This run uses the ASAP7 PDK with modified .lib files. The gates' delay, capacitance and power values were changed, so the results differ from those of the original ASAP7. The other PDK files (.lef, .gds, wire RC) are unchanged.

===== src/rtl/servo_sweep_ctrl_if.sv =====
// ---------------------------------------------------------------------------
// servo_sweep_ctrl_if
// Command handshake bundle between the top-level FSM (master) and the servo
// sweep controller (slave).
//   cmd_valid  master->slave  command offered
//   cmd_ready  slave->master  command slot free (no command pending)
//   cmd_op     master->slave  00 STOP, 01 START, 10 HOME, 11 reserved
//   speed      master->slave  dwell length in units of DWELL_UNIT frames
// ---------------------------------------------------------------------------
interface servo_sweep_ctrl_if;
    logic       cmd_valid;
    logic       cmd_ready;
    logic [1:0] cmd_op;
    logic [2:0] speed;

    modport master (output cmd_valid, output cmd_op, output speed, input cmd_ready);
    modport slave  (input cmd_valid, input cmd_op, input speed, output cmd_ready);
endinterface


===== src/rtl/servo_sweep_ctrl.sv =====
// ---------------------------------------------------------------------------
// servo_sweep_ctrl
// Sequences a hobby-servo PWM channel: sweeps the pulse width between POS_MIN
// and POS_MAX in STEP increments (one step per frame), dwelling at each end
// for speed*DWELL_UNIT frames. Commands arrive over a valid/ready handshake,
// are held pending and applied at the next frame boundary.
// Ports:
//   clk      system clock
//   rst_n    asynchronous reset, active low
//   cmd      command handshake (servo_sweep_ctrl_if.slave)
//   pwm_out  servo pulse, high while frame tick count < pos
//   pos      pulse width applied in the current frame (ticks)
//   busy     1 in every state except IDLE
//   end_irq  one-clk pulse when pos arrives at POS_MAX or POS_MIN
//            (present only with SERVO_ENDPOINT_IRQ_EN defined)
// Optional feature macro: SERVO_ENDPOINT_IRQ_EN
// ---------------------------------------------------------------------------
module servo_sweep_ctrl #(
    parameter int TICK_DIV    = 500,
    parameter int FRAME_TICKS = 2000,
    parameter int POS_MIN     = 100,
    parameter int POS_MAX     = 200,
    parameter int STEP        = 2,
    parameter int DWELL_UNIT  = 25
) (
    input  logic                     clk,
    input  logic                     rst_n,
    servo_sweep_ctrl_if.slave        cmd,
    output logic                     pwm_out,
    output logic [7:0]               pos,
    output logic                     busy
`ifdef SERVO_ENDPOINT_IRQ_EN
    ,
    output logic                     end_irq
`endif
);

    typedef enum logic [2:0] {
        ST_IDLE     = 3'd0,
        ST_UP       = 3'd1,
        ST_DWELL_HI = 3'd2,
        ST_DN       = 3'd3,
        ST_DWELL_LO = 3'd4,
        ST_HOMING   = 3'd5
    } state_e;

    localparam logic [1:0]  OP_STOP      = 2'b00;
    localparam logic [1:0]  OP_START     = 2'b01;
    localparam logic [1:0]  OP_HOME      = 2'b10;
    localparam logic [15:0] TICK_LAST    = 16'(TICK_DIV - 1);
    localparam logic [15:0] FRAME_LAST   = 16'(FRAME_TICKS - 1);
    localparam logic [7:0]  POS_MIN_C    = 8'(POS_MIN);
    localparam logic [7:0]  POS_MAX_C    = 8'(POS_MAX);
    localparam logic [7:0]  STEP_C       = 8'(STEP);
    // Saturation thresholds: compared before the add/sub so pos never wraps.
    localparam logic [7:0]  POS_HI_LIM   = 8'(POS_MAX - STEP);
    localparam logic [7:0]  POS_LO_LIM   = 8'(POS_MIN + STEP);
    localparam logic [7:0]  DWELL_UNIT_C = 8'(DWELL_UNIT);

    logic [15:0] tick_cnt_q, tick_cnt_d;
    logic [15:0] frame_cnt_q, frame_cnt_d;
    state_e      state_q, state_d;
    state_e      st_cmd_s, st_ramp_s;
    logic [7:0]  pos_q, pos_d;
    logic [7:0]  dwell_q, dwell_d;
    logic [7:0]  dwell_load_s;
    logic        ready_q, ready_d;
    logic [1:0]  op_q, op_d;
    logic        pwm_q, pwm_d;
    logic        busy_q, busy_d;
    logic        tick_s, frame_start_s, xfer_s;

    // Tick divider and frame counter; frame_start marks the last clk of a frame.
    always_comb begin
        tick_s        = (tick_cnt_q == TICK_LAST);
        frame_start_s = tick_s && (frame_cnt_q == FRAME_LAST);
        if (tick_s) begin
            tick_cnt_d = 16'd0;
        end else begin
            tick_cnt_d = tick_cnt_q + 16'd1;
        end
        if (!tick_s) begin
            frame_cnt_d = frame_cnt_q;
        end else if (frame_cnt_q == FRAME_LAST) begin
            frame_cnt_d = 16'd0;
        end else begin
            frame_cnt_d = frame_cnt_q + 16'd1;
        end
    end

    // Command slot: cmd_ready low means a command is pending for the next frame boundary.
    always_comb begin
        xfer_s  = cmd.cmd_valid && ready_q;
        ready_d = ready_q;
        op_d    = op_q;
        if (xfer_s) begin
            ready_d = 1'b0;
            op_d    = cmd.cmd_op;
        end else if (frame_start_s && !ready_q) begin
            ready_d = 1'b1;
        end else begin
            ready_d = ready_q;
        end
    end

    // Next-state logic: pending command first, then dwell countdown, then position ramp.
    always_comb begin
        st_cmd_s     = state_q;
        st_ramp_s    = state_q;
        state_d      = state_q;
        pos_d        = pos_q;
        dwell_d      = dwell_q;
        dwell_load_s = 8'({5'd0, cmd.speed} * DWELL_UNIT_C);
        if (frame_start_s) begin
            if (!ready_q) begin
                case (op_q)
                    OP_STOP:  st_cmd_s = ST_IDLE;
                    OP_START: st_cmd_s = (state_q == ST_IDLE) ? ST_UP : state_q;
                    OP_HOME:  st_cmd_s = ST_HOMING;
                    default:  st_cmd_s = state_q;
                endcase
            end else begin
                st_cmd_s = state_q;
            end
            // The frame on which the dwell expires already ramps away from the endpoint.
            case (st_cmd_s)
                ST_DWELL_HI: begin
                    if (dwell_q <= 8'd1) begin
                        st_ramp_s = ST_DN;
                    end else begin
                        st_ramp_s = ST_DWELL_HI;
                        dwell_d   = dwell_q - 8'd1;
                    end
                end
                ST_DWELL_LO: begin
                    if (dwell_q <= 8'd1) begin
                        st_ramp_s = ST_UP;
                    end else begin
                        st_ramp_s = ST_DWELL_LO;
                        dwell_d   = dwell_q - 8'd1;
                    end
                end
                default: st_ramp_s = st_cmd_s;
            endcase
            state_d = st_ramp_s;
            case (st_ramp_s)
                ST_UP: begin
                    if (pos_q >= POS_HI_LIM) begin
                        pos_d = POS_MAX_C;
                        if (cmd.speed == 3'd0) begin
                            state_d = ST_DN;
                        end else begin
                            state_d = ST_DWELL_HI;
                            dwell_d = dwell_load_s;
                        end
                    end else begin
                        pos_d = pos_q + STEP_C;
                    end
                end
                ST_DN: begin
                    if (pos_q <= POS_LO_LIM) begin
                        pos_d = POS_MIN_C;
                        if (cmd.speed == 3'd0) begin
                            state_d = ST_UP;
                        end else begin
                            state_d = ST_DWELL_LO;
                            dwell_d = dwell_load_s;
                        end
                    end else begin
                        pos_d = pos_q - STEP_C;
                    end
                end
                ST_HOMING: begin
                    if (pos_q <= POS_LO_LIM) begin
                        pos_d   = POS_MIN_C;
                        state_d = ST_IDLE;
                    end else begin
                        pos_d = pos_q - STEP_C;
                    end
                end
                default: pos_d = pos_q;
            endcase
        end else begin
            state_d = state_q;
        end
    end

    // Output decode; pos only moves at the frame boundary so the pulse cannot glitch.
    always_comb begin
        pwm_d  = (frame_cnt_q < {8'd0, pos_q});
        busy_d = (state_d != ST_IDLE);
    end

    // State and datapath registers.
    always_ff @(posedge clk or negedge rst_n) begin
        if (!rst_n) begin
            tick_cnt_q  <= 16'd0;
            frame_cnt_q <= 16'd0;
            state_q     <= ST_IDLE;
            pos_q       <= POS_MIN_C;
            dwell_q     <= 8'd0;
            ready_q     <= 1'b1;
            op_q        <= 2'b00;
            pwm_q       <= 1'b0;
            busy_q      <= 1'b0;
        end else begin
            tick_cnt_q  <= tick_cnt_d;
            frame_cnt_q <= frame_cnt_d;
            state_q     <= state_d;
            pos_q       <= pos_d;
            dwell_q     <= dwell_d;
            ready_q     <= ready_d;
            op_q        <= op_d;
            pwm_q       <= pwm_d;
            busy_q      <= busy_d;
        end
    end

    assign pwm_out       = pwm_q;
    assign pos           = pos_q;
    assign busy          = busy_q;
    assign cmd.cmd_ready = ready_q;

`ifdef SERVO_ENDPOINT_IRQ_EN
    logic irq_q, irq_d;

    // Only a ramp moves pos, so any move that lands on an endpoint is an arrival.
    always_comb begin
        irq_d = frame_start_s && (pos_d != pos_q) &&
                ((pos_d == POS_MAX_C) || (pos_d == POS_MIN_C));
    end

    // Endpoint pulse register.
    always_ff @(posedge clk or negedge rst_n) begin
        if (!rst_n) begin
            irq_q <= 1'b0;
        end else begin
            irq_q <= irq_d;
        end
    end

    assign end_irq = irq_q;
`endif

endmodule

===== src/flat_wrapper.sv =====
// flat-port wrapper written by rule: the top's interface ports become plain ports
module servo_sweep_ctrl_flat 
#(
    parameter int TICK_DIV    = 500,
    parameter int FRAME_TICKS = 2000,
    parameter int POS_MIN     = 100,
    parameter int POS_MAX     = 200,
    parameter int STEP        = 2,
    parameter int DWELL_UNIT  = 25
)
  (clk, rst_n, pwm_out, pos, busy, cmd_cmd_valid, cmd_cmd_op, cmd_speed, cmd_cmd_ready);
  servo_sweep_ctrl_if cmd_i ();
  input  logic clk;
  input  logic rst_n;
  output logic pwm_out;
  output logic [7:0] pos;
  output logic busy;
  input wire logic [$bits(cmd_i.cmd_valid)-1:0] cmd_cmd_valid;
  input wire logic [$bits(cmd_i.cmd_op)-1:0] cmd_cmd_op;
  input wire logic [$bits(cmd_i.speed)-1:0] cmd_speed;
  output wire logic [$bits(cmd_i.cmd_ready)-1:0] cmd_cmd_ready;
  assign cmd_i.cmd_valid = cmd_cmd_valid;
  assign cmd_i.cmd_op = cmd_cmd_op;
  assign cmd_i.speed = cmd_speed;
  assign cmd_cmd_ready = cmd_i.cmd_ready;
  servo_sweep_ctrl #(.TICK_DIV(TICK_DIV), .FRAME_TICKS(FRAME_TICKS), .POS_MIN(POS_MIN), .POS_MAX(POS_MAX), .STEP(STEP), .DWELL_UNIT(DWELL_UNIT)) u_core (.clk(clk), .rst_n(rst_n), .cmd(cmd_i), .pwm_out(pwm_out), .pos(pos), .busy(busy));
endmodule

===== config.mk =====
export PLATFORM = asap7
export DESIGN_NAME = servo_sweep_ctrl_flat
export DESIGN_NICKNAME = d
export VERILOG_FILES = /design/src/rtl/servo_sweep_ctrl_if.sv /design/src/rtl/servo_sweep_ctrl.sv /design/src/flat_wrapper.sv
export SDC_FILE = /design/constraint.sdc
export NUM_CORES = 1
export LEC_CHECK = 0
export CAP_MARGIN = 25
export CORE_MARGIN = 1
export CORE_UTILIZATION = 40
export CORNER = TC
export CTS_BUF_LIST = BUFx16f_ASAP7_75t_R
export DETAILED_ROUTE_END_ITERATION = 8
export DONT_BUFFER_PORTS = 1
export HOLD_SLACK_MARGIN = 6.0
export PLACE_DENSITY = 0.67
export RECOVER_POWER = 100
export SLEW_MARGIN = 10
export SYNTH_ARGS = -nofsm -noshare
export SYNTH_HDL_FRONTEND = slang
export SYNTH_SLANG_ARGS = --single-unit
export TC_NLDM_LIB_FILES = /design/modified/asap7sc7p5t_AO_RVT_TT_nldm_211120.lib /design/modified/asap7sc7p5t_INVBUF_RVT_TT_nldm_220122.lib /design/modified/asap7sc7p5t_OA_RVT_TT_nldm_211120.lib /design/modified/asap7sc7p5t_SIMPLE_RVT_TT_nldm_211120.lib /design/modified/asap7sc7p5t_SEQ_RVT_TT_nldm_220123.lib
export TNS_END_PERCENT = 10

===== constraint.sdc =====
# times in ps, capacitances in fF
create_clock -name clk -period 500 [get_ports clk]
set_clock_uncertainty 5 [all_clocks]
set_input_delay 75 -clock clk [delete_from_list [all_inputs] [get_ports clk]]
set_output_delay 75 -clock clk [all_outputs]
set_load 10 [all_outputs]

===== asap7_excerpts/config.mk =====
# From asap7/config.mk (excerpt)
# The design's config.mk overrides what is set with ?=.
export DONT_USE_CELLS          = *x1p*_ASAP7* *xp*_ASAP7*
export DONT_USE_CELLS          += SDF* ICG*
export IO_PLACER_H             ?= M4
export IO_PLACER_V             ?= M5
export PLACE_DENSITY ?= 0.60
export MIN_ROUTING_LAYER       ?= M2
export MIN_CLK_ROUTING_LAYER   ?= M4
export MAX_ROUTING_LAYER       ?= M7

===== asap7_excerpts/tech.lef =====
# From asap7/lef/asap7_tech_1x_201209.lef (excerpt)
LAYER M2
  TYPE ROUTING ;
  DIRECTION HORIZONTAL ;
  WIDTH 0.018 ;
  PITCH 0.045 0.036 ;
END M2
LAYER M3
  TYPE ROUTING ;
  DIRECTION VERTICAL ;
  PITCH 0.036 ;
  WIDTH 0.018 ;
END M3
LAYER M4
  TYPE ROUTING ;
  DIRECTION HORIZONTAL ;
  PITCH 0.048 ;
  WIDTH 0.024 ;
END M4
LAYER M5
  TYPE ROUTING ;
  DIRECTION VERTICAL ;
  PITCH 0.048 ;
  WIDTH 0.024 ;
END M5
LAYER M6
  TYPE ROUTING ;
  DIRECTION HORIZONTAL ;
  PITCH 0.064 ;
  WIDTH 0.032 ;
END M6
LAYER M7
  TYPE ROUTING ;
  DIRECTION VERTICAL ;
  PITCH 0.064 ;
  WIDTH 0.032 ;
  TYPE ROUTING ;
  DIRECTION VERTICAL ;
END M7
# From asap7/lef/asap7sc7p5t_28_R_1x_220121a.lef (excerpt)
SITE asap7sc7p5t
  CLASS CORE ;
  SIZE 0.054 BY 0.270 ;
END asap7sc7p5t

===== asap7_excerpts/setRC.tcl =====
# From asap7/setRC.tcl (excerpt)
# kohm/um and fF/um, for estimates until the routed wires are extracted.
set_layer_rc -layer M2 -resistance 4.62311E-02 -capacitance 1.84542E-01
set_layer_rc -layer M3 -resistance 3.63251E-02 -capacitance 1.53955E-01
set_layer_rc -layer M4 -resistance 2.03083E-02 -capacitance 1.89434E-01
set_layer_rc -layer M5 -resistance 1.93005E-02 -capacitance 1.71593E-01
set_layer_rc -layer M6 -resistance 1.18619E-02 -capacitance 1.76146E-01
set_layer_rc -layer M7 -resistance 1.25311E-02 -capacitance 1.47030E-01
set_wire_rc -signal -resistance 3.23151E-02 -capacitance 1.73323E-01
set_wire_rc -clock -resistance 5.13971E-02 -capacitance 1.44549E-01

===== asap7_excerpts/modified/cells.lib =====
/* modified .lib (not the original values) */
/* An excerpt, not the whole library; the values are the modified ones that the flow read. Cells:
   for some kinds of gate, the type with the most total area after synthesis. It also covers part of
   the worst setup path after synthesis. Some of that path's arcs have their delay table, with only
   the index points near the path's slews and loads. Where several tables fit an arc's edges, the
   slowest sets its delay; tables that set no delay on this path are left out. Further tables are
   examples, with their first few index points only. All files have the units and conditions of the
   first. Everything else is left out. */
/* /design/modified/asap7sc7p5t_AO_RVT_TT_nldm_211120.lib (modified) */
library (asap7sc7p5t_AO_RVT_TT_nldm_211120) {
  delay_model : table_lookup;
  capacitive_load_unit (1,ff);
  leakage_power_unit : "1pW";
  time_unit : "1ps";
  voltage_unit : "1V";
  nom_voltage : 0.7;
  lu_table_template (delay_template_7x7_x1) {
    variable_1 : input_net_transition;
    variable_2 : total_output_net_capacitance;
  }
  power_lut_template (power_template_7x7_x1) {
    variable_1 : input_transition_time;
    variable_2 : total_output_net_capacitance;
  }
  cell (AO21x1_ASAP7_75t_R) {
    area : 0.08748;
    leakage_power () {
      value : 78.8665;
    }
    pin (Y) {
      direction : output;
      function : "(A1 * A2) + (B)";
      max_capacitance : 46.08;
      timing () {
        related_pin : "A1";
        timing_sense : positive_unate;
        timing_type : combinational;
        cell_rise (delay_template_7x7_x1) {
          index_1 ("5, 10, 20");
          index_2 ("0.72, 1.44");
          values ( \
            "13.1262, 15.7026", \
            "13.9984, 16.5735", \
            "15.6005, 18.1784" \
          );
        }
      }
      internal_power () {
        related_pin : "B";
        when : "(!A1 * !A2)";
        rise_power (power_template_7x7_x1) {
          index_1 ("5, 10, 20");
          index_2 ("0.72, 1.44, 2.88");
          values ( \
            "0.0778254, 0.080947, 0.0835026", \
            "0.0746222, 0.0775675, 0.0802171", \
            "0.0714837, 0.073966, 0.0773095" \
          );
        }
      }
    }
    pin (A1) {
      direction : input;
      capacitance : 0.561585;
      rise_capacitance : 0.561585;
      fall_capacitance : 0.552954;
    }
    pin (A2) {
      direction : input;
      capacitance : 0.57572;
      rise_capacitance : 0.57572;
      fall_capacitance : 0.575306;
    }
    pin (B) {
      direction : input;
      capacitance : 0.576444;
      rise_capacitance : 0.570155;
      fall_capacitance : 0.576444;
    }
  }
}
/* /design/modified/asap7sc7p5t_INVBUF_RVT_TT_nldm_220122.lib (modified) */
library (asap7sc7p5t_INVBUF_RVT_TT_nldm_211120) {
  lu_table_template (delay_template_7x7_x1) {
    variable_1 : input_net_transition;
    variable_2 : total_output_net_capacitance;
  }
  cell (BUFx2_ASAP7_75t_R) {
    area : 0.0729;
    leakage_power () {
      value : 109.141;
    }
    pin (Y) {
      direction : output;
      function : "A";
      max_capacitance : 92.16;
      timing () {
        related_pin : "A";
        timing_sense : positive_unate;
        timing_type : combinational;
        cell_rise (delay_template_7x7_x1) {
          index_1 ("5, 10, 20");
          index_2 ("1.44, 2.88, 5.76");
          values ( \
            "17.9961, 21.5194, 27.8686", \
            "19.8851, 23.3345, 29.7999", \
            "23.3181, 26.7908, 33.1119" \
          );
        }
      }
    }
    pin (A) {
      direction : input;
      capacitance : 0.411395;
      rise_capacitance : 0.411395;
      fall_capacitance : 0.411357;
    }
  }
  cell (INVx1_ASAP7_75t_R) {
    area : 0.04374;
    leakage_power () {
      value : 55.7631;
    }
    pin (Y) {
      direction : output;
      function : "!A";
      max_capacitance : 46.08;
      timing () {
        related_pin : "A";
        timing_sense : negative_unate;
        timing_type : combinational;
        cell_rise (delay_template_7x7_x1) {
          index_1 ("5, 10");
          index_2 ("0.72, 1.44");
          values ( \
            "4.48965, 6.39681", \
            "5.65458, 7.55034" \
          );
        }
      }
    }
    pin (A) {
      direction : input;
      capacitance : 0.564134;
      rise_capacitance : 0.564134;
      fall_capacitance : 0.563879;
    }
  }
}
/* /design/modified/asap7sc7p5t_OA_RVT_TT_nldm_211120.lib (modified) */
library (asap7sc7p5t_OA_RVT_TT_nldm_211120) {
  lu_table_template (delay_template_7x7_x1) {
    variable_1 : input_net_transition;
    variable_2 : total_output_net_capacitance;
  }
  cell (OAI21x1_ASAP7_75t_R) {
    area : 0.11664;
    leakage_power () {
      value : 137.283;
    }
    pin (Y) {
      direction : output;
      function : "(!A1 * !A2) + (!B)";
      max_capacitance : 46.08;
      timing () {
        related_pin : "A1";
        timing_sense : negative_unate;
        timing_type : combinational;
        cell_rise (delay_template_7x7_x1) {
          index_1 ("5, 10");
          index_2 ("0.72, 1.44");
          values ( \
            "11.6747, 14.895", \
            "13.3889, 16.6415" \
          );
        }
      }
    }
    pin (A1) {
      direction : input;
      capacitance : 1.05678;
      rise_capacitance : 1.05678;
      fall_capacitance : 1.0422;
    }
    pin (A2) {
      direction : input;
      capacitance : 0.904872;
      rise_capacitance : 0.904872;
      fall_capacitance : 0.904801;
    }
    pin (B) {
      direction : input;
      capacitance : 1.18816;
      rise_capacitance : 1.18612;
      fall_capacitance : 1.18816;
    }
  }
}
/* /design/modified/asap7sc7p5t_SIMPLE_RVT_TT_nldm_211120.lib (modified) */
library (asap7sc7p5t_SIMPLE_RVT_TT_nldm_211120) {
  lu_table_template (delay_template_7x7_x1) {
    variable_1 : input_net_transition;
    variable_2 : total_output_net_capacitance;
  }
  power_lut_template (power_template_7x7_x1) {
    variable_1 : input_transition_time;
    variable_2 : total_output_net_capacitance;
  }
  cell (AND3x1_ASAP7_75t_R) {
    area : 0.08748;
    leakage_power () {
      value : 89.6764;
    }
    pin (Y) {
      direction : output;
      function : "(A * B * C)";
      max_capacitance : 46.08;
      timing () {
        related_pin : "A";
        timing_sense : positive_unate;
        timing_type : combinational;
        cell_rise (delay_template_7x7_x1) {
          index_1 ("5, 10");
          index_2 ("0.72, 1.44, 2.88");
          values ( \
            "15.7703, 18.4936, 23.151", \
            "16.7033, 19.4607, 24.0646" \
          );
        }
      }
    }
    pin (A) {
      direction : input;
      capacitance : 0.572062;
      rise_capacitance : 0.571429;
      fall_capacitance : 0.572062;
    }
    pin (B) {
      direction : input;
      capacitance : 0.536425;
      rise_capacitance : 0.536425;
      fall_capacitance : 0.524868;
    }
    pin (C) {
      direction : input;
      capacitance : 0.535721;
      rise_capacitance : 0.535721;
      fall_capacitance : 0.523099;
    }
  }
  cell (MAJx2_ASAP7_75t_R) {
    area : 0.13122;
    leakage_power () {
      value : 169.111;
    }
    pin (Y) {
      direction : output;
      function : "(A * B) + (A * C) + (B * C)";
      max_capacitance : 92.16;
      timing () {
        related_pin : "A";
        timing_sense : positive_unate;
        timing_type : combinational;
        cell_rise (delay_template_7x7_x1) {
          index_1 ("5, 10, 20");
          index_2 ("1.44, 2.88");
          values ( \
            "18.7536, 22.0814", \
            "20.0302, 23.3513", \
            "22.8295, 26.1376" \
          );
        }
      }
    }
    pin (A) {
      direction : input;
      capacitance : 0.460166;
      rise_capacitance : 0.459886;
      fall_capacitance : 0.460166;
    }
    pin (B) {
      direction : input;
      capacitance : 0.868337;
      rise_capacitance : 0.861453;
      fall_capacitance : 0.868337;
    }
    pin (C) {
      direction : input;
      capacitance : 0.738438;
      rise_capacitance : 0.738438;
      fall_capacitance : 0.737797;
    }
  }
  cell (NAND2x1_ASAP7_75t_R) {
    area : 0.08748;
    leakage_power () {
      value : 109.483;
    }
    pin (Y) {
      direction : output;
      function : "(!A) + (!B)";
      max_capacitance : 46.08;
      timing () {
        related_pin : "A";
        timing_sense : negative_unate;
        timing_type : combinational;
        cell_rise (delay_template_7x7_x1) {
          index_1 ("5, 10, 20");
          index_2 ("0.72, 1.44, 2.88");
          values ( \
            "12.5563, 16.143, 23.1386", \
            "14.6319, 18.3363, 25.3086", \
            "19.0583, 22.6929, 29.7516" \
          );
        }
      }
    }
    pin (A) {
      direction : input;
      capacitance : 0.980281;
      rise_capacitance : 0.980281;
      fall_capacitance : 0.944431;
    }
    pin (B) {
      direction : input;
      capacitance : 0.980428;
      rise_capacitance : 0.978955;
      fall_capacitance : 0.980428;
    }
  }
  cell (NOR2x1_ASAP7_75t_R) {
    area : 0.08748;
    leakage_power () {
      value : 68.9328;
    }
    pin (Y) {
      direction : output;
      function : "(!A * !B)";
      max_capacitance : 46.08;
      timing () {
        related_pin : "B";
        timing_sense : negative_unate;
        timing_type : combinational;
        cell_rise (delay_template_7x7_x1) {
          index_1 ("10, 20, 40");
          index_2 ("0.72, 1.44");
          values ( \
            "6.89655, 9.03787", \
            "8.71731, 11.2359", \
            "11.1297, 14.4939" \
          );
        }
      }
    }
    pin (A) {
      direction : input;
      capacitance : 0.851156;
      rise_capacitance : 0.819182;
      fall_capacitance : 0.851156;
    }
    pin (B) {
      direction : input;
      capacitance : 0.864603;
      rise_capacitance : 0.864603;
      fall_capacitance : 0.862503;
    }
  }
  cell (OR3x1_ASAP7_75t_R) {
    area : 0.08748;
    leakage_power () {
      value : 65.1991;
    }
    pin (Y) {
      direction : output;
      function : "(A) + (B) + (C)";
      max_capacitance : 46.08;
      timing () {
        related_pin : "C";
        timing_sense : positive_unate;
        timing_type : combinational;
        cell_fall (delay_template_7x7_x1) {
          index_1 ("20, 40, 80, 160");
          index_2 ("0.72, 1.44, 2.88");
          values ( \
            "33.0323, 36.8396, 43.1207", \
            "36.9414, 40.7863, 47.1109", \
            "42.5389, 46.547, 53.0913", \
            "50.8239, 55.1092, 62.0149" \
          );
        }
      }
    }
    pin (A) {
      direction : input;
      capacitance : 0.520528;
      rise_capacitance : 0.520528;
      fall_capacitance : 0.518683;
    }
    pin (B) {
      direction : input;
      capacitance : 0.486695;
      rise_capacitance : 0.476734;
      fall_capacitance : 0.486695;
    }
    pin (C) {
      direction : input;
      capacitance : 0.486946;
      rise_capacitance : 0.476056;
      fall_capacitance : 0.486946;
    }
  }
  cell (OR5x1_ASAP7_75t_R) {
    area : 0.11664;
    pin (Y) {
      direction : output;
      function : "(A) + (B) + (C) + (D) + (E)";
      max_capacitance : 46.08;
      timing () {
        related_pin : "D";
        timing_sense : positive_unate;
        timing_type : combinational;
        cell_fall (delay_template_7x7_x1) {
          index_1 ("20, 40, 80");
          index_2 ("0.72, 1.44");
          values ( \
            "50.7176, 55.515", \
            "54.4799, 59.2912", \
            "60.2658, 65.2019" \
          );
        }
      }
      timing () {
        related_pin : "E";
        timing_sense : positive_unate;
        timing_type : combinational;
        cell_fall (delay_template_7x7_x1) {
          index_1 ("5, 10, 20");
          index_2 ("0.72, 1.44, 2.88");
          values ( \
            "48.1539, 52.9849, 60.6636", \
            "49.3219, 54.1141, 61.8371", \
            "51.3197, 56.1174, 63.834" \
          );
        }
      }
    }
    pin (A) {
      direction : input;
      capacitance : 0.454662;
      rise_capacitance : 0.454662;
      fall_capacitance : 0.453461;
    }
    pin (B) {
      direction : input;
      capacitance : 0.413307;
      rise_capacitance : 0.403177;
      fall_capacitance : 0.413307;
    }
    pin (C) {
      direction : input;
      capacitance : 0.411845;
      rise_capacitance : 0.401425;
      fall_capacitance : 0.411845;
    }
    pin (D) {
      direction : input;
      capacitance : 0.4124;
      rise_capacitance : 0.402196;
      fall_capacitance : 0.4124;
    }
    pin (E) {
      direction : input;
      capacitance : 0.445231;
      rise_capacitance : 0.434288;
      fall_capacitance : 0.445231;
    }
  }
  cell (TIEHIx1_ASAP7_75t_R) {
    area : 0.04374;
    leakage_power () {
      value : 0.68393;
    }
    pin (H) {
      direction : output;
      function : "1";
    }
  }
  cell (XNOR2x1_ASAP7_75t_R) {
    area : 0.17496;
    pin (Y) {
      direction : output;
      function : "(A * B) + (!A * !B)";
      max_capacitance : 46.08;
      timing () {
        related_pin : "B";
        timing_sense : positive_unate;
        timing_type : combinational;
        when : "A";
        cell_rise (delay_template_7x7_x1) {
          index_1 ("10, 20, 40");
          index_2 ("0.72, 1.44, 2.88");
          values ( \
            "19.6906, 21.6854, 25.0944", \
            "21.9156, 23.8632, 27.2823", \
            "25.4991, 27.5321, 31.0566" \
          );
        }
      }
    }
    pin (A) {
      direction : input;
      capacitance : 1.18526;
      rise_capacitance : 1.15936;
      fall_capacitance : 1.18526;
    }
    pin (B) {
      direction : input;
      capacitance : 1.18275;
      rise_capacitance : 1.17424;
      fall_capacitance : 1.18275;
    }
  }
  cell (XOR2x2_ASAP7_75t_R) {
    area : 0.16038;
    leakage_power () {
      value : 186.65;
    }
    pin (Y) {
      direction : output;
      function : "(A * !B) + (!A * B)";
      max_capacitance : 92.16;
      internal_power () {
        related_pin : "B";
        when : "!A";
        rise_power (power_template_7x7_x1) {
          index_1 ("5, 10, 20");
          index_2 ("1.44, 2.88");
          values ( \
            "0.251535, 0.259401", \
            "0.247975, 0.256276", \
            "0.244434, 0.251826" \
          );
        }
      }
    }
    pin (A) {
      direction : input;
      capacitance : 0.718253;
      rise_capacitance : 0.654535;
      fall_capacitance : 0.718253;
    }
    pin (B) {
      direction : input;
      capacitance : 0.758184;
      rise_capacitance : 0.758184;
      fall_capacitance : 0.752183;
    }
  }
}
/* /design/modified/asap7sc7p5t_SEQ_RVT_TT_nldm_220123.lib (modified) */
library (asap7sc7p5t_SEQ_RVT_TT_nldm_220123) {
  lu_table_template (delay_template_7x7) {
    variable_1 : input_net_transition;
    variable_2 : total_output_net_capacitance;
  }
  power_lut_template (passive_power_template_7x1) {
    variable_1 : input_transition_time;
  }
  cell (DFFASRHQNx1_ASAP7_75t_R) {
    area : 0.37908;
    leakage_power () {
      value : 357.808;
    }
    pin (QN) {
      direction : output;
      function : "IQN";
      max_capacitance : 46.08;
      timing () {
        related_pin : "CLK";
        timing_sense : non_unate;
        timing_type : rising_edge;
        cell_fall (delay_template_7x7) {
          index_1 ("5, 10, 20");
          index_2 ("1.44, 2.88, 5.76, 11.52");
          values ( \
            "69.7596, 80.6593, 96.7744, 122.712", \
            "71.8295, 82.7345, 98.8494, 124.793", \
            "75.8603, 86.7674, 102.885, 128.831" \
          );
        }
      }
    }
    pin (CLK) {
      direction : input;
      capacitance : 0.342545;
      rise_capacitance : 0.342545;
      fall_capacitance : 0.341211;
      internal_power () {
        when : "(!D * !RESETN * !SETN * !QN)";
        rise_power (passive_power_template_7x1) {
          index_1 ("5, 10");
          values ( \
            "0.288375, 0.285237" \
          );
        }
      }
    }
    pin (D) {
      direction : input;
      capacitance : 0.415642;
      rise_capacitance : 0.415642;
      fall_capacitance : 0.413479;
    }
    pin (RESETN) {
      direction : input;
      capacitance : 0.547445;
      rise_capacitance : 0.547445;
      fall_capacitance : 0.54562;
    }
    pin (SETN) {
      direction : input;
      capacitance : 0.798793;
      rise_capacitance : 0.797158;
      fall_capacitance : 0.798793;
    }
    ff (IQN,IQNN) {
      clear : "!SETN";
      clocked_on : "CLK";
      next_state : "!D";
      preset : "!RESETN";
    }
  }
}

The following results are with the modified .lib, not the original.
After elaboration in Yosys (flattened, before gate mapping)

Index checks and enable logic that the tools add are counted.

Flip-flop bits (word level): 56
Bits of input ports: 8
Word-level logic and storage cells: 69
Output and inout port bits: 11

Order comparisons: 4
Reduce and logical (&&, ||, !) cells: 13
Equal/unequal tests: 9
Add/sub/neg operators: 5
Mux-type cells: 28
Multipliers: 1

Operator list:

| kind                  | number |
|---|---|
| $mux 8                | 7 |
| $add 16x1->16 const B | 2 |
| $mux 16               | 2 |
| $pmux 8 s2            | 2 |
| $mux 3                | 10 |
| $pmux 3 s3            | 2 |
| $eq 16x11->1 const B  | 1 |
| $eq 16x9->1 const B   | 1 |
| $lt 16x8->1           | 1 |
| $add 8x2->8 const B   | 1 |
| $ge 8x8->1 const B    | 1 |
| $le 8x1->1 const B    | 1 |
| $le 8x7->1 const B    | 1 |
| $mul 3x5->8 const B   | 1 |
| $sub 8x1->8 const B   | 1 |
| $sub 8x2->8 const B   | 1 |
| $eq 3x2->1 const B    | 2 |
| $eq 3x3->1 const B    | 2 |
| $logic_not 3->1       | 2 |
| $pmux 3 s2            | 1 |
| $mux 1                | 4 |
| $reduce_bool 2->1     | 2 |
| $reduce_or 2->1       | 2 |
| $eq 3x1->1 const B    | 1 |
| other kinds (7)       | 9 |

Logic depth before layout (Yosys ltp)

Word-level depth: 12
Mapped depth: 10
Mapped depth without buffers: 7

Least setup slack after synthesis

OpenSTA, ideal clock, no wires.

Path kind: register -> register
Start point: reg u_core.tick_cnt_q[6]
End point: reg u_core.frame_cnt_q[14]
Arrival time: 367.6 ps
Clock period less this slack: 406.9 ps
Path buffers: 0
Required time: 460.7 ps
Setup time: 34.3 ps
Cell stages (with the launch flop): 8
Path slack: 93.1 ps
Cells stage by stage: DFFASRHQNx1 -> OR3x1 -> OR5x1 -> OR5x1 -> OR3x1 -> OR5x1 -> NOR2x1 -> XNOR2x1

Word-level cells in the longest chain between the ends: 1

Ends and longest elaborated chain:

| element                  | line                    | source |
|---|---|---|
| start: declaration       | servo_sweep_ctrl.sv:60  | `logic [15:0] tick_cnt_q, tick_cnt_d;` |
| start signal: assignment | servo_sweep_ctrl.sv:207 | `tick_cnt_q <= tick_cnt_d;` |
| $eq 16x9->1              | servo_sweep_ctrl.sv:75  | `tick_s = (tick_cnt_q == TICK_LAST);` |
| end signal: assignment   | servo_sweep_ctrl.sv:208 | `frame_cnt_q <= frame_cnt_d;` |
| end: declaration         | servo_sweep_ctrl.sv:61  | `logic [15:0] frame_cnt_q, frame_cnt_d;` |

No other way between the ends.
A chain may end at the register's enable or synchronous reset.

Final worst setup path

Start point: reg u_core.frame_cnt_q[6]
End point: reg u_core.pos_q[2] (netlist: u_core.pos[2])

Word-level cells in the longest chain between the ends: 3

Ends and longest elaborated chain:

| element                    | line                    | source |
|---|---|---|
| $eq 16x11->1               | servo_sweep_ctrl.sv:76  | `frame_start_s = tick_s && (frame_cnt_q == FRAME_LAST);` |
| $logic_and 1x1->1          | servo_sweep_ctrl.sv:76  |  |
| $reduce_and 2->1 (no line) | --                      |  |
| end signal: assignment     | servo_sweep_ctrl.sv:210 | `pos_q <= pos_d;` |
| end: declaration           | servo_sweep_ctrl.sv:64  | `logic [7:0] pos_q, pos_d;` |

No other way between the ends.

The excerpt's cells in the synthesized netlist

Instances and area:

| library cell     | number | total area (um^2) |
|---|---|---|
| DFFASRHQNx1      | 55     | 20.849 |
| XOR2x2           | 17     | 2.726 |
| AO21x1           | 28     | 2.449 |
| AND3x1           | 25     | 2.187 |
| OR3x1            | 23     | 2.012 |
| BUFx2            | 24     | 1.750 |
| NAND2x1          | 20     | 1.750 |
| OAI21x1          | 12     | 1.400 |
| INVx1            | 28     | 1.225 |
| NOR2x1           | 14     | 1.225 |
| OR5x1            | 8      | 0.933 |
| MAJx2            | 3      | 0.394 |
| XNOR2x1          | 1      | 0.175 |
| TIEHIx1          | 1      | 0.044 |
| other types (26) | 122    | 13.953 |
| all cells        | 381    | 53.071 |

Worst setup path after synthesis, arc by arc

OpenSTA, ideal clock, no wires.

Path kind: register -> register
Launch clock arrival: 0.0 ps

Arcs:

| library cell | pins    | transitions | slew at the input (ps) | fanout | load (fF) | arc delay (ps) |
|---|---|---|---|---|---|---|
| DFFASRHQNx1  | CLK->QN | rise->fall  | 0.0                    | 5      | 3.22      | 80.5 |
| OR3x1        | C->Y    | fall->fall  | 48.4                   | 5      | 2.82      | 48.1 |
| OR5x1        | D->Y    | fall->fall  | 27.8                   | 2      | 0.93      | 53.6 |
| OR5x1        | E->Y    | fall->fall  | 19.1                   | 3      | 2.33      | 60.7 |
| OR3x1        | C->Y    | fall->fall  | 29.5                   | 2      | 1.20      | 37.4 |
| OR5x1        | E->Y    | fall->fall  | 17.0                   | 2      | 1.61      | 56.5 |
| NOR2x1       | B->Y    | fall->rise  | 24.6                   | 1      | 1.17      | 11.0 |
| XNOR2x1      | B->Y    | rise->rise  | 14.8                   | 1      | 0.42      | 19.9 |

Arrival time: 367.6 ps
Required time: 460.7 ps
Path slack: 93.1 ps

The following results are with the modified .lib, not the original.
==> metrics.yaml <==
status: "finished, final reports clean"
synth_comb_area_leader: "simple AND/OR/NAND/NOR gates"
drive_gt1_frac: 0.207
die_h_um: 13.5
die_w_um: 13.5
period_share: 0.855
cts_setup_buffers: 0
start_kind: "register"
synth_top_cell_by_area: "DFFASRHQNx1"
synthDistinctLibCells: 40
fin_cells: 500
total_power_mw: 0.244
clk_latency_ps: 42
setup_ws_ps: 72.5
synth_compound_area_frac: 0.186
numClockSinks: 55
power_density_nw_per_um2: 4240
nNetsFinal: 423
drt.antenna.violating_nets: 0
fmax_ghz: 2.34
port_buffers: 0
cp_cell_sequence: "OR5x1 -> OR5x1 -> OR4x1 -> BUFx2 -> NOR3x1 -> AND3x1 -> OA21x2 -> OR3x1"
routed_wl_um: 953
crit_family: "simple AND/OR/NAND/NOR gates"
vias: 3610
grt_remaining_overflow: 0
post-place-cells: 491
avgSynthCellArea_um2: 0.139
slew_viol_final: 0
ys_dominant_reg_cell: "DFFASRHQNx1"
dp_slack_ps: 80.5
synth-simple-area-share: 0.271
clk_pin_slew_worst_paths_ps: 13
hp-class: "in -> reg"
antenna_cells: 0
max_stage_delay_ps: 98
cp.required_ps: 515
worstSetupEndpointType: "register"
cap_violations: 0
synthCells: 381
finalSetupViolations: 0
path_buf_inv: 1
cp.arrival_ps: 443
htree_levels: 2
cts_tree: "done"
cts_buffer_depth: 2
synth.top_cell.area_share: 0.393
worstMarginPinSlew_ps: 200
die_area_um2: 183
ctsResizeCount: 0
synth.area.top_cells: "DFFASRHQNx1, XOR2x2, AO21x1, AND3x1, AND2x2"
async_flop_share: 1.00
num_rows: 42
grt_max_degree: 56
drtPass1Iterations: 4
cp_slowest_cell: "DFFASRHQNx1"
drc: 0
first_iter_violations: 101
yosysWarnings: 1
critPathMaxFanout: 10
p_leak_nw: 40.8
wl_per_cell_um: 1.91
synthAdderAreaFrac: 0.00742
rsz0062_at_grt: "no"
grt.total_usage: 0.0655
fin_crit_ps: 428
pin_count: 19
start_util: 0.409
max-slew-margin-rel: 0.374
ir_drop_v: 0.00218
ys_ff_latch: 55
area_delta_synth_final_pct: 8.43
grt_pass1_vias: 3138
place_congestion: 0.522
crit_type: "reg -> reg"
cpMostUsedCell: "OR5x1"
dp_hpwl_um: 692
cts_root_buf: "BUFx16f"
vias_per_cell: 7.22
grt_pass1_wl_um: 1550
hold_viol: 0
core_region_area_um2: 130
tns_ps: 0
seq_area_frac_synth: 0.393
syn_area_um2: 53.1
synth_xor_area_frac: 0.0758
cts_buffers: 5
==> worst paths after layout <==
check / from / to / slack (ps) / depth (start not counted)
max: u_core.frame_cnt_q[6] / u_core.pos[2] / 72 / 8
min: cmd_cmd_op[0] / u_core.op_q[0] / 25 / 1
max reg2reg: u_core.frame_cnt_q[6] / u_core.pos[2] / 72 / 8
min reg2reg: u_core.tick_cnt_q[0] / u_core.tick_cnt_q[0] / 61 / 0
max in group asynchronous: rst_n / u_core.cmd.cmd_ready / 334 / 1
min in group asynchronous: rst_n / u_core.pos[7] / 59 / 1
==> layout by cell type, fill, tap and decap left out, types with 5 or more instances in the layout <==
| cell | instances |
|---|---|
| AND3x1 | 25 |
| DFFASRHQNx1 | 55 |
| AO32x1 | 10 |
| AND2x2 | 24 |
| TIEHIx1 | 55 |
| XNOR2x2 | 7 |
| AND4x1 | 9 |
| OR5x1 | 8 |
| OA21x2 | 7 |
| INVx1 | 29 |
| OR3x1 | 23 |
| XOR2x2 | 17 |
| AOI21x1 | 10 |
| OR2x2 | 9 |
| NOR2x1 | 14 |
| NAND2x1 | 20 |
| AO21x1 | 28 |
| OAI21x1 | 12 |
| BUFx16f | 5 |
| OR4x1 | 10 |
==> worst reg2reg max path, stage delays in order, from the launching register on <==
cell	delay, ps
DFFASRHQNx1	98
OR5x1	69
OR5x1	59
OR4x1	41
BUFx2	39
NOR3x1	32
AND3x1	24
OA21x2	22
OR3x1	16
==> final cells by class <==
cell class / count / area [um2]
Fill cell: 646 / 72.3
Multi-Input combinational cell: 266 / 28.5
Sequential cell: 55 / 20.8
Tap cell: 84 / 2.45
Tie cell: 56 / 2.45
Clock buffer: 5 / 1.60
Inverter: 28 / 1.22
Clock inverter: 3 / 0.248
Timing Repair Buffer: 3 / 0.219
==> power by group <==
group / internal (mW) / switching (mW) / leakage [nW]
clock: 0.0571 / 0.0414 / 2.35
combinational: 0.0189 / 0.0361 / 28.3
sequential: 0.0869 / 0.00357 / 10.2
==> cells in the mapped netlist (9+ instances only) <==
library cell and n:
AND2x2 24, AND3x1 25, AND4x1 9, AO21x1 28, AO32x1 10, AOI21x1 10
BUFx2 24, DFFASRHQNx1 55, INVx1 28, NAND2x1 20, NOR2x1 14, OAI21x1 12
OR2x2 9, OR3x1 23, OR4x1 10, XOR2x2 17
==> metrics by stage <==
| step | area (um2) | utilization | hold slack, ps |
|---|---|---|---|
| detailed placement | 55.8 | 0.430 | 44.5 |
| global route | 57.5 | 0.443 | 24.4 |
| global placement | 55.8 | 0.430 | 45.3 |
| CTS | 57.7 | 0.445 | 24.7 |
| finish | 57.5 | 0.443 | 25.2 |
| floorplan | 55.4 | - | 38.0 |
==> sequential cells by signal (all words and copies together) (netlist names) <==
register              count
u_core.op_q               2
u_core.tick_cnt_q        16
u_core.frame_cnt_q       16
u_core.dwell_q            8
u_core.busy               1
u_core.cmd.cmd_ready      1
u_core.pos                7
u_core.state_q            3
u_core.pwm_out            1
==> per-layer routing <==
| layer | vias to the layer above | routed length, um | GRT usage |
|---|---|---|---|
| M1 | 1353 | - | - |
| M2 | 2039 | 366 | 0.153 |
| M3 | 198 | 483 | 0.134 |
| M4 | 20 | 88 | 0.0188 |
| M5 | 0 | 14 | 0.0122 |
| M6 | 0 | 0 | 0 |
| M7 | - | 0 | 0 |
==> repair_timing <==
action | in CTS | in global routing
hold buffers | 1 | 0
hold endpoints to repair | 55 | 0
setup endpoints to repair | 0 | 0
==> cell families (layout without fill, tap and decap cells) <==
| logic type | after synthesis | after routing |
|---|---|---|
| XOR/XNOR | 25 | 25 |
| adder cells (fa/ha/maj) | 3 | 3 |
| flip-flops | 55 | 55 |
| buffers and inverters | 58 | 39 |
| other | 2 | 56 |
| AO/OA/AOI/OAI | 87 | 87 |
| AND/OR/NAND/NOR | 151 | 151 |
Note: power is estimated with default switching activity, not from simulation.
